$ cat src/rtl/counter_pkg.sv
// Shared counter constants and the next-count rule, reused by the BCD display driver.
package counter_pkg;

  localparam int CNT_WRAP = 0;
  localparam int CNT_SAT  = 1;

  // Widest supported count (16 bits) plus one bit of compare headroom.
  localparam int CNT_CW = 17;

  // Next count for one enabled step. bnd_o flags a boundary (terminal-count) event.
  function automatic logic [CNT_CW-1:0] cnt_next(
    input  logic [CNT_CW-1:0] cnt,
    input  logic [CNT_CW-1:0] max_val,
    input  logic              up,
    input  logic              sat,
    output logic              bnd_o
  );
    logic [CNT_CW-1:0] nxt;
    bnd_o = 1'b0;
    if (up) begin
      if (cnt >= max_val) begin
        bnd_o = 1'b1;
        nxt   = sat ? max_val : '0;
      end else begin
        nxt = cnt + 1'b1;
      end
    end else begin
      if (cnt == '0) begin
        bnd_o = 1'b1;
        nxt   = sat ? '0 : max_val;
      end else begin
        nxt = cnt - 1'b1;
      end
    end
    return nxt;
  endfunction

endpackage

$ cat src/rtl/mod_n_counter.sv
// Modulo-N up/down event counter with load, wrap/saturate, terminal-count pulse and sticky ovf.
module mod_n_counter
  import counter_pkg::*;
#(
  parameter int WIDTH    = 4,
  parameter int MODULUS  = 10,
  parameter int SAT_MODE = CNT_WRAP
) (
  input  logic             clock,
  input  logic             reset,
  input  logic             en,
  input  logic             up_dn,
  input  logic             load,
  input  logic [WIDTH-1:0] load_val,
  input  logic             clr_ovf,
  output logic [WIDTH-1:0] count,
  output logic             tc,
  output logic             ovf
);

  if (WIDTH < 2 || WIDTH > 16) begin : g_bad_width
    $error("mod_n_counter: WIDTH must be in 2..16");
  end
  if (MODULUS < 2 || MODULUS > (1 << WIDTH)) begin : g_bad_mod
    $error("mod_n_counter: MODULUS must be in 2..2**WIDTH");
  end
  if (SAT_MODE != CNT_WRAP && SAT_MODE != CNT_SAT) begin : g_bad_mode
    $error("mod_n_counter: SAT_MODE must be 0 or 1");
  end

  // Compare at CNT_CW bits so MODULUS == 2**WIDTH never aliases to zero.
  localparam logic [CNT_CW-1:0] MAX_V = CNT_CW'(MODULUS - 1);

  logic [WIDTH-1:0] count_q, count_d;
  logic             tc_q, tc_d;
  logic             ovf_q, ovf_d;
  logic             bnd;

  always_comb begin
    count_d = count_q;
    tc_d    = 1'b0;
    ovf_d   = ovf_q;
    bnd     = 1'b0;
    if (load) begin
      count_d = (CNT_CW'(load_val) > MAX_V) ? WIDTH'(MAX_V) : load_val;
    end else if (en) begin
      count_d = WIDTH'(cnt_next(CNT_CW'(count_q), MAX_V, up_dn, SAT_MODE == CNT_SAT, bnd));
      tc_d    = bnd;
    end
    // Set beats clear when both land in the same cycle.
    if (clr_ovf) ovf_d = 1'b0;
    if (tc_d)    ovf_d = 1'b1;
  end

  always_ff @(posedge clock or negedge reset) begin
    if (!reset) begin
      count_q <= '0;
      tc_q    <= 1'b0;
      ovf_q   <= 1'b0;
    end else begin
      count_q <= count_d;
      tc_q    <= tc_d;
      ovf_q   <= ovf_d;
    end
  end

  assign count = count_q;
  assign tc    = tc_q;
  assign ovf   = ovf_q;

endmodule

$ cat config.mk
export PLATFORM = asap7
export DESIGN_NAME = mod_n_counter
export DESIGN_NICKNAME = d
export VERILOG_FILES = /design/src/rtl/counter_pkg.sv /design/src/rtl/mod_n_counter.sv
export SDC_FILE = /design/constraint.sdc
export NUM_CORES = 1
export LEC_CHECK = 0
export ABC_AREA = 1
export BUFFER_PORTS_ARGS = -buffer_cell BUFx4_ASAP7_75t_R
export CAP_MARGIN = 20
export CORE_AREA = 1 1 5.3 5.5
export CORNER = BC
export CTS_CLUSTER_DIAMETER = 30
export DETAILED_ROUTE_END_ITERATION = 6
export DIE_AREA = 0 0 6.3 6.5
export PLACE_DENSITY = 0.77
export RECOVER_POWER = 100
export SYNTH_ARGS = -nofsm -noshare
export SYNTH_HDL_FRONTEND = slang
export SYNTH_SLANG_ARGS = --single-unit
$ cat constraint.sdc
# times in ps, capacitances in fF
create_clock -name clock -period 130 [get_ports clock]
set_input_delay 6.5 -clock clock [delete_from_list [all_inputs] [get_ports clock]]
set_output_delay 6.5 -clock clock [all_outputs]
set_load 2 [all_outputs]
---- Word level (Yosys, flattened, before mapping) ----
Cells that the tools add are included.
Widths: inputs -> output; s select.
cells by class
  order comparisons ....................... 2
  multiplexer cells ....................... 13
  reductions and logical operators ........ 3
  $add $sub $neg .......................... 2
operators by type and width
  cell                 count
  $mux 4               6
  $mux 1               7
  $add 4x1->4 const B  1
  $ge 4x4->1 const B   1
  $gt 4x4->1 const B   1
  $logic_not 4->1      1
  $reduce_bool 2->1    2
  $sub 4x1->4 const B  1
word-level totals
  register bits ........................... 6
  output and inout bits ................... 6

---- Longest topological paths before layout ----
Gate-level depths: netlist (run 1).
  depth after elaboration ................. 6
  depth in mapped cells ................... 7

---- Least setup slack after synthesis (run 1) ----
Ideal clock, no wire load.
  path kind ............................... reg-to-reg
  from .................................... register count_q[0], in the netlist count[0]
  to ...................................... register ovf_q, in the netlist ovf
  cell stages (with the launch flop) ...... 6
  buffers on the path ..................... 1
  required time ........................... 114.6 ps
  arrival time ............................ 120.1 ps
  period minus slack after synthesis ...... 135.5 ps
  slack ................................... -5.5 ps
  library setup time ...................... 15.4 ps
  cell sequence ........................... DFFASRHQNx1 BUFx12f NAND2x2 OA21x2 NOR2x1 OAI22x1
on the way
  longest elaborated chain between the ends .. 6
  elaborated cells between the ends (all ways) .. 9
RTL lines
  element                                        line                                  RTL
  start, declared                                mod_n_counter.sv:34                   logic [WIDTH-1:0] count_q, count_d;
  start signal, assigned                         mod_n_counter.sv:61                   count_q <= count_d;
  $ge 4x4->1 or $logic_not 4->1 (tied branches)  counter_pkg.sv:21, counter_pkg.sv:28
  $mux 1, on equally long branches               counter_pkg.sv:21, counter_pkg.sv:28
  $mux 1 (*)                                     counter_pkg.sv:20                     if (up) begin
  $mux 1 (*) (2 in series)                       n/a
  $mux 1 or $reduce_bool 2->1 (tied branches)    n/a
  end signal, assigned                           mod_n_counter.sv:63                   ovf_q <= ovf_d;
  end, declared                                  mod_n_counter.sv:36                   logic ovf_q, ovf_d;
Mark *: on every way between the ends. The rest lies on a longest branch, timed or not.
A chain may end at the register's enable or synchronous reset.

---- Worst setup path in the final report (run 1) ----
Same ends and word-level chain as after synthesis.

==> run summary, run 1 <==
register share of total power = 22.7%
Mapped Area = 8.19 um^2
Slew Limit Fails = 0
Setup CP Type = reg -> reg
P_sw = 115 uW
Yosys reg bits = 6
layout cell share with drive strength beyond 1 = 47.1%
number of remaining DRC errors = 0
I/O Pins = 16
Final Hold Viols = 0
GRT Util Overall = 5.52%
max cap viols = 0
core area = 18.4 um^2
Final Worst Setup Slack = -5.86 ps
Netlist cell types = 21
HP Class = in -> reg
worst clock skew = 1.06 ps
cell count after synthesis = 66
nature of the critical path endpoint = flip-flop
final net count = 114
first-pass GRT wire length = 285 um
clk sinks = 6
async set or reset register ratio after synthesis = 100%
Multi-input gate area = 4.58 um^2
Crit Path Max Fanout = 5
DR iter-0 viols = 0
Slew @ Worst Pin = 41.1 ps
internal power = 179 uW
register area = 2.27 um^2
Worst path slowest cell = DFFASRHQNx1
placed cell count = 125
RSZ-0062 raised after global routing = true
Starting Density = 44.5%
vias in the first global route = 695
Req. time, crit path = 142 ps
Total Power = 294 uW
top cell type's share of synthesized area = 27.8%
clock share of power = 18.6%
pwr/cell area = 23500 nW/um^2
Critical Path AT = 148 ps
period utilization = 105%
largest net degree at the start of global routing = 7
Primary FF master, synth = DFFASRHQNx1
via count = 675
Mapped Avg Cell Area = 0.124 um^2
sw frac = 39.1%
Comb pwr share = 58.7%
n_diodes = 0
CTS tree = built
Setup crit start kind = flip-flop
RD Place Congestion = 0.475
Syn. warnings = 1
crit-path cells = BUFx6f > NAND2x2 > OA21x2 > NOR2x2 > OAI22x1
H-tree depth = 1
Vias/cell = 5.04
Worst path max stage delay = 41 ps
leakage power = 0.00722 uW
Clk pin slew, worst setup/hold paths = 9 ps
Rel. slew slack = 87.2%
final count of negative-setup-slack endpoints = 6
fmax = 7.36 GHz
remaining antenna violation count = 0
final WL = 166 um
Max Root-Sink Buffers = 2
PortBufs = 15
die area = 41.0 um^2
placed cell area = 11.4 um^2
status = complete, but fails checks
total CTS buffers = 3
Die Height = 6.50 um
failing checks = setup timing
dpl ws = -9.58 ps
die width = 6.30 um
Area growth syn-to-layout = 52.5%
post-layout minimum cycle time = 136 ps
post-synthesis sequential area ratio = 27.8%
Filler cells = 114
Max VDD drop = 7010 uV
Final Instance Area = 12.5 um^2
synth top area cells = DFFASRHQNx1, OAI21x1, NAND2x1
Non-Filler Instances = 134
drt wl/cell = 1.24 um
drt first pass iters = 1
insertion delay to the later sink of the worst-skew pair = 26 ps
hpwl dp = 135 um
Rows = 16
Yosys top cell by area = DFFASRHQNx1
gr ovfl total = 0
clock root buffer = BUFx2
power by group through the flow:
| stage | sequential (uW) | clock, uW | combinational, uW |
|---|---|---|---|
| final | 66.7 | 54.8 | 173 |
| after global routing | 67.1 | 59.3 | 180 |
| after CTS | 66.7 | 55.3 | 162 |
| after detailed placement | 69.2 | 0 | 150 |
| after global placement | 69.0 | 0 | 149 |
| after floorplan | 67.1 | 0 | 106 |
layout by cell type (no fill, tap or decap):
| cell | n |
|---|---|
| AND2x2 | 1 |
| AO21x1 | 4 |
| AO21x2 | 1 |
| AOI21x1 | 2 |
| AOI22x1 | 1 |
| BUFx2 | 6 |
| BUFx3 | 6 |
| BUFx4 | 11 |
| BUFx4f | 2 |
| BUFx6f | 9 |
| DFFASRHQNx1 | 6 |
| INVx1 | 10 |
| INVx2 | 1 |
| INVx4 | 2 |
| INVx8 | 1 |
| NAND2x1 | 10 |
| NAND2x2 | 3 |
| NAND3x2 | 1 |
| NOR2x1 | 6 |
| NOR2x2 | 1 |
| OA21x2 | 3 |
| OAI21x1 | 8 |
| OAI22x1 | 1 |
| TIEHIx1 | 6 |
kinds of logic (layout without fill, tap and decap cells):
logic type / Yosys count / after routing / share of synthesized area [%]
buf+inv: 17 / 48 / 16.5
simple gates: 22 / 22 / 28.1
other cells: 1 / 6 / 0.534
compound gates: 20 / 20 / 27.0
flops: 6 / 6 / 27.8
worst max-delay path, delay by kind of cell (launching register included):
family,cells,cell delay [ps]
DFF,1,41
AOI/OAI and AO/OA,2,33
and+or+nand+nor,2,24
buffers and inverters,1,20
area by class of cell:
type	count	share of cell area, %
multi-input cells	42	36.6
repair buffers	31	27.3
flip-flops and latches	6	18.2
well taps	32	7.47
inverters	14	6.53
tie cells	6	2.10
clock buffers	3	1.75
through the flow:
stage	hold WS, ps	util (%)	setup TNS (ps)
floorplan	-10.4	-	-6.98
global placement	8.25	61.7	-26.1
detailed placement	8.43	61.7	-34.2
CTS	1.14	65.7	-23.2
global route	0.263	67.8	-48.4
finish	1.18	67.8	-32.0
synthesized netlist by cell type (2+ instances only):
master,n
INVx1,10
NAND2x1,10
OAI21x1,8
NOR2x1,7
DFFASRHQNx1,6
AO21x1,4
NAND2x2,3
OA21x2,3
AOI21x1,2
BUFx6f,2
state kept, by name, indices dropped and copies added, names as in the netlist:
signal	cells
tc	1
count	4
ovf	1
final timing paths:
kind                       cells after the start       end      from  slack, ps
max in group asynchronous                      3  count[3]     reset        115
setup / recovery                               5       ovf  count[0]         -6
hold reg to reg                                1       ovf       ovf         40
min in group asynchronous                      3  count[1]     reset          4
hold / removal                                 3       ovf   clr_ovf          1
setup reg to reg                               5       ovf  count[0]         -6
per-layer routing:
layer | GRT usage [%] | routed length [um] | vias to the layer above
M7 | 0 | 0 | -
M6 | 0 | 0 | 0
M5 | 3.59 | 14 | 0
M4 | 1.80 | 14 | 15
M3 | 11.9 | 86 | 37
M2 | 9.65 | 50 | 355
M1 | - | - | 268
repair_timing:
item,4_1_cts,5_1_grt
setup buffers,2,1
hold buffers,3,0
endpoints found under the setup margin,10,10
gates resized for setup,5,9
endpoints found under the hold margin,7,0
pin swaps,4,4
(Power assumes the default switching activity.)
==> run 2: changes to the inputs <==
Settings changed: REMOVE_ABC_BUFFERS from default to 1.
==> run 2 against run 1 <==
The run still ends with setup timing unresolved. Combinational power barely moved. Core utilization fell by 0.24 points. Worst setup slack got worse by 1.0 ps. Critical path type unchanged.
==> run summary, run 2 (same netlist as run 1, synthesis figures left out) <==
status = complete, but fails checks
failing checks = setup timing
total CTS buffers = 3
Rel. slew slack = 88.0%
clock share of power = 19.5%
first-pass GRT wire length = 292 um
I/O Pins = 16
Starting Density = 44.5%
Non-Filler Instances = 135
RR Endpoint = ovf
DR iter-0 viols = 1
die width = 6.30 um
register share of total power = 22.6%
largest net degree at the start of global routing = 7
Clk pin slew, worst setup/hold paths = 10 ps
RSZ-0062 raised after global routing = true
Crit. Startpoint = count[0]
Final Instance Area = 12.5 um^2
clk sinks = 6
period utilization = 105%
pwr/cell area = 23800 nW/um^2
sw frac = 39.5%
Critical R2R Launch = count[0]
Filler cells = 104
placed cell area = 11.2 um^2
die area = 41.0 um^2
P_sw = 117 uW
GRT Util Overall = 5.72%
final net count = 115
CTS tree = built
commonest non-fill, non-tap cell in the layout = BUFx4
RD Place Congestion = 0.480
final count of negative-setup-slack endpoints = 6
final WL = 170 um
n_diodes = 0
Slew Limit Fails = 0
Crit Path Max Fanout = 6
H-tree depth = 1
Final Worst Setup Slack = -6.91 ps
Req. time, crit path = 142 ps
Area growth syn-to-layout = 52.0%
PortBufs = 15
Slew @ Worst Pin = 38.5 ps
gr ovfl total = 0
Vias/cell = 5.27
Max VDD drop = 7190 uV
layout cell share with drive strength beyond 1 = 46.6%
fmax = 7.30 GHz
Die Height = 6.50 um
number of remaining DRC errors = 0
vias in the first global route = 735
leakage power = 0.00711 uW
nature of the critical path endpoint = flip-flop
Worst Reg-to-Reg Cells = 5
Critical Path AT = 149 ps
Largest register FFs = 4
Fin Setup TNS = -27.8 ps
Max Root-Sink Buffers = 2
Rows = 16
HP Class = in -> reg
remaining antenna violation count = 0
via count = 711
core area = 18.4 um^2
Setup CP Type = reg -> reg
Setup crit start kind = flip-flop
drt wl/cell = 1.26 um
most frequent cells in the layout = BUFx4, INVx1, NAND2x1
worst clock skew = 1.46 ps
Final Hold Viols = 0
Comb pwr share = 57.9%
placed cell count = 124
post-layout minimum cycle time = 137 ps
clock root buffer = BUFx2
internal power = 179 uW
Worst Setup EP = ovf
max cap viols = 0
reg2reg setup slack = -7 ps
hpwl dp = 138 um
insertion delay to the later sink of the worst-skew pair = 27 ps
drt first pass iters = 2
[run 2: cell count changes in the layout (fill, tap and decap cells not counted), sizes merged]
cell / change
BUF: +1
[run 2: how the worst min path moves through the flow]
stage            start       end  cells after the start
2_1_floorplan    reset  count[0]                      0
3_3_place_gp     reset  count[0]                      1
3_5_place_dp     reset        tc                      1
4_1_cts        clr_ovf       ovf                      3
5_1_grt        clr_ovf       ovf                      3
6_report       clr_ovf       ovf                      3
[run 2: power by group through the flow]
stage / Sequential [uW] / Combinational, uW / Clock, uW
after floorplan: 82.5 / 77.9 / 0
after global placement: 68.8 / 145 / 0
after detailed placement: 69.1 / 146 / 0
after CTS: 66.8 / 159 / 57.5
after global routing: 67.3 / 178 / 60.7
final: 66.9 / 171 / 57.6
[run 2: per-stage QoR]
step	util, %	setup slack [ps]	hold slack (ps)	total power (uW)
4_1_cts	65.2	-4.92	0.733	283
6_report	67.6	-6.91	0.753	296
3_5_place_dp	60.9	-7.33	8.96	215
2_1_floorplan	-	-33.8	-10.4	160
5_1_grt	67.6	-9.92	0.0517	306
3_3_place_gp	60.9	-5.37	8.86	214
[run 2: timing repair]
| item | 4_1_cts | 5_1_grt |
|---|---|---|
| pin swaps | 5 | 2 |
| resized for setup | 3 | 8 |
| setup buffers | 3 | 2 |
| endpoints found under the hold margin | 7 | 0 |
| setup endpoints to repair | 9 | 10 |
| hold buffers | 3 | 0 |
[run 2: critical path, cell delays in order (launching register included)]
cell and delay (ps):
DFFASRHQNx1 41, BUFx6f 21, NAND2x2 13, OA21x2 21, NOR2x1 13, OAI22x1 11
[run 2: area by class of cell]
cell class | instances | area, um^2 | share of cell area (%)
inverter | 14 | 0.802 | 6.44
multi-input combinational | 42 | 4.52 | 36.3
tap | 32 | 0.933 | 7.49
sequential | 6 | 2.27 | 18.3
tie | 6 | 0.262 | 2.11
timing repair buffer | 32 | 3.44 | 27.6
clock buffer | 3 | 0.219 | 1.76
[run 2: routing by layer]
metal  routed length [um]  share of wire, %  track usage (%)
M7                      0                 0                0
M6                      0                 0                0
M5                     16               9.4             4.44
M4                     14               8.2             1.40
M3                     88                52             12.3
M2                     50                29             9.87
==> run 3: changes to the inputs <==
Settings changed: CORE_AREA 1 1 5.3 5.5 to 1 1 6 6.2, DIE_AREA 0 0 6.3 6.5 to 0 0 7 7.2, PLACE_DENSITY 0.77 to 0.62.
==> run 3 against run 2 <==
The flow still finishes with violations (setup timing). First-iteration DRC count grew 100%. Fmax is 1.8% higher. Non-clock buffer count up 4. Cell count is 5.9% higher. Worst hold slack gained 0.43 ps. Sequential share of layout area fell by 0.72 points. Combinational power grew 5%. Flip-flop and latch count unchanged. Via count decreased by 9.4%. Worst setup slack better by 2.4 ps. Register-to-register slack improved by 2 ps.
==> run summary, run 3 (same netlist as run 1, synthesis figures left out) <==
I/O Pins = 16
Most Used Layer, Global Route = M2
routing usage on M3 = 8.22%
wire length on M3 = 79 um
via count = 644
pwr/cell area = 23400 nW/um^2
Final Instance Area = 13.0 um^2
period utilization = 103%
Filler cells = 123
core area = 24.1 um^2
RSZ-0062 raised after global routing = true
vias in the first global route = 634
hpwl dp = 128 um
DR iter-0 viols = 2
post-layout minimum cycle time = 135 ps
commonest non-fill, non-tap cell in the layout = BUFx4
insertion delay to the later sink of the worst-skew pair = 27 ps
total CTS buffers = 3
Slew Limit Fails = 0
drt wl/cell = 1.17 um
clk sinks = 6
H-tree depth = 1
Fin Setup TNS = -19.2 ps
final WL = 167 um
Area growth syn-to-layout = 58.2%
layout cell share with drive strength beyond 1 = 49.5%
leakage power = 0.00747 uW
Setup CP Type = reg -> reg
status = complete, but fails checks
Final Worst Setup Slack = -4.51 ps
Rel. slew slack = 86.2%
failing checks = setup timing
Slew @ Worst Pin = 44.1 ps
HP Class = in -> reg
dpl ws = -4.10 ps
Largest register FFs = 4
Critical Path AT = 147 ps
PortBufs = 15
Total Power = 303 uW
fmax = 7.43 GHz
die area = 50.4 um^2
Max VDD drop = 7000 uV
Rows = 18
RD Place Congestion = 0.489
max cap viols = 0
die width = 7 um
Max Root-Sink Buffers = 2
final count of negative-setup-slack endpoints = 6
Crit Path Max Fanout = 5
final net count = 119
Clk pin slew, worst setup/hold paths = 10 ps
remaining antenna violation count = 0
Setup crit start kind = flip-flop
GRT Util Overall = 4.47%
worst clock skew = 0.998 ps
CTS tree = built
most frequent cells in the layout = BUFx4, BUFx3, INVx1, NAND2x1
clock root buffer = BUFx2
Vias/cell = 4.50
first-pass GRT wire length = 273 um
Final Hold Viols = 0
nature of the critical path endpoint = flip-flop
M4 routed WL = 13 um
n_diodes = 0
Core Util, Final = 53.7%
wire length on M2 = 65 um
placed cell area = 11.4 um^2
routing usage on M2 = 8.81%
drt first pass iters = 2
Req. time, crit path = 143 ps
Starting Density = 33.9%
GR Util M4 = 1.72%
number of remaining DRC errors = 0
gr ovfl total = 0
Die Height = 7.20 um
largest net degree at the start of global routing = 7
run 3: cell types whose count changed in the layout (fill, tap and decap cells not counted), sizes merged:
| cell | change |
|---|---|
| BUF | +4 |
run 3: metal layers:
| layer | part of all wire (%) | vias up |
|---|---|---|
| M1 | - | 278 |
| M2 | 39 | 329 |
| M3 | 47 | 29 |
| M4 | 7.8 | 8 |
| M5 | 4.8 | 0 |
| M6 | 0 | 0 |
| M7 | 0 | - |
run 3: worst paths after layout:
path                          start  endpoint  slack [ps]  cells past startpoint
setup / recovery           count[0]       ovf          -5                      5
hold / removal                 load  count[0]           1                      3
setup reg to reg           count[0]       ovf          -5                      5
hold reg to reg                 ovf       ovf          41                      1
max in group asynchronous     reset  count[0]         116                      3
min in group asynchronous     reset        tc           2                      3
run 3: what timing repair did:
item                       CTS  global route
hold buffers                 4             0
pin swaps                    6             4
gates resized for setup      6             5
hold endpoints to repair     7             0
setup endpoints to repair    9            10
setup buffers                3             5
cloned                       0             0
run 3: power by group:
group	leakage (uW)	internal, uW	switching (uW)
sequential	0.000670	61.3	4.57
combinational	0.00667	92.6	87.1
clock	0.000130	30.7	26.7
total	0.00747	185	118
run 3: layout make-up:
class	count	area (um^2)	share of cell area, %
multi-input cells	42	4.58	35.3
repair buffers	36	3.76	29.0
flip-flops and latches	6	2.27	17.5
well taps	36	1.05	8.10
inverters	14	0.816	6.30
tie cells	6	0.262	2.02
clock buffers	3	0.219	1.69
run 3: stage by stage:
step                instances  hold slack, ps
finish                    143            1.19
global route              143           0.393
CTS                       138           0.666
detailed placement        128            9.57
global placement          128            9.37
floorplan                  68           -10.4
run 3: critical path: stages, from the launching register on:
cell and delay, ps:
DFFASRHQNx1 41, BUFx6f 20, NAND2x2 13, OA21x2 23, NOR2x2 10, OAI22x1 11
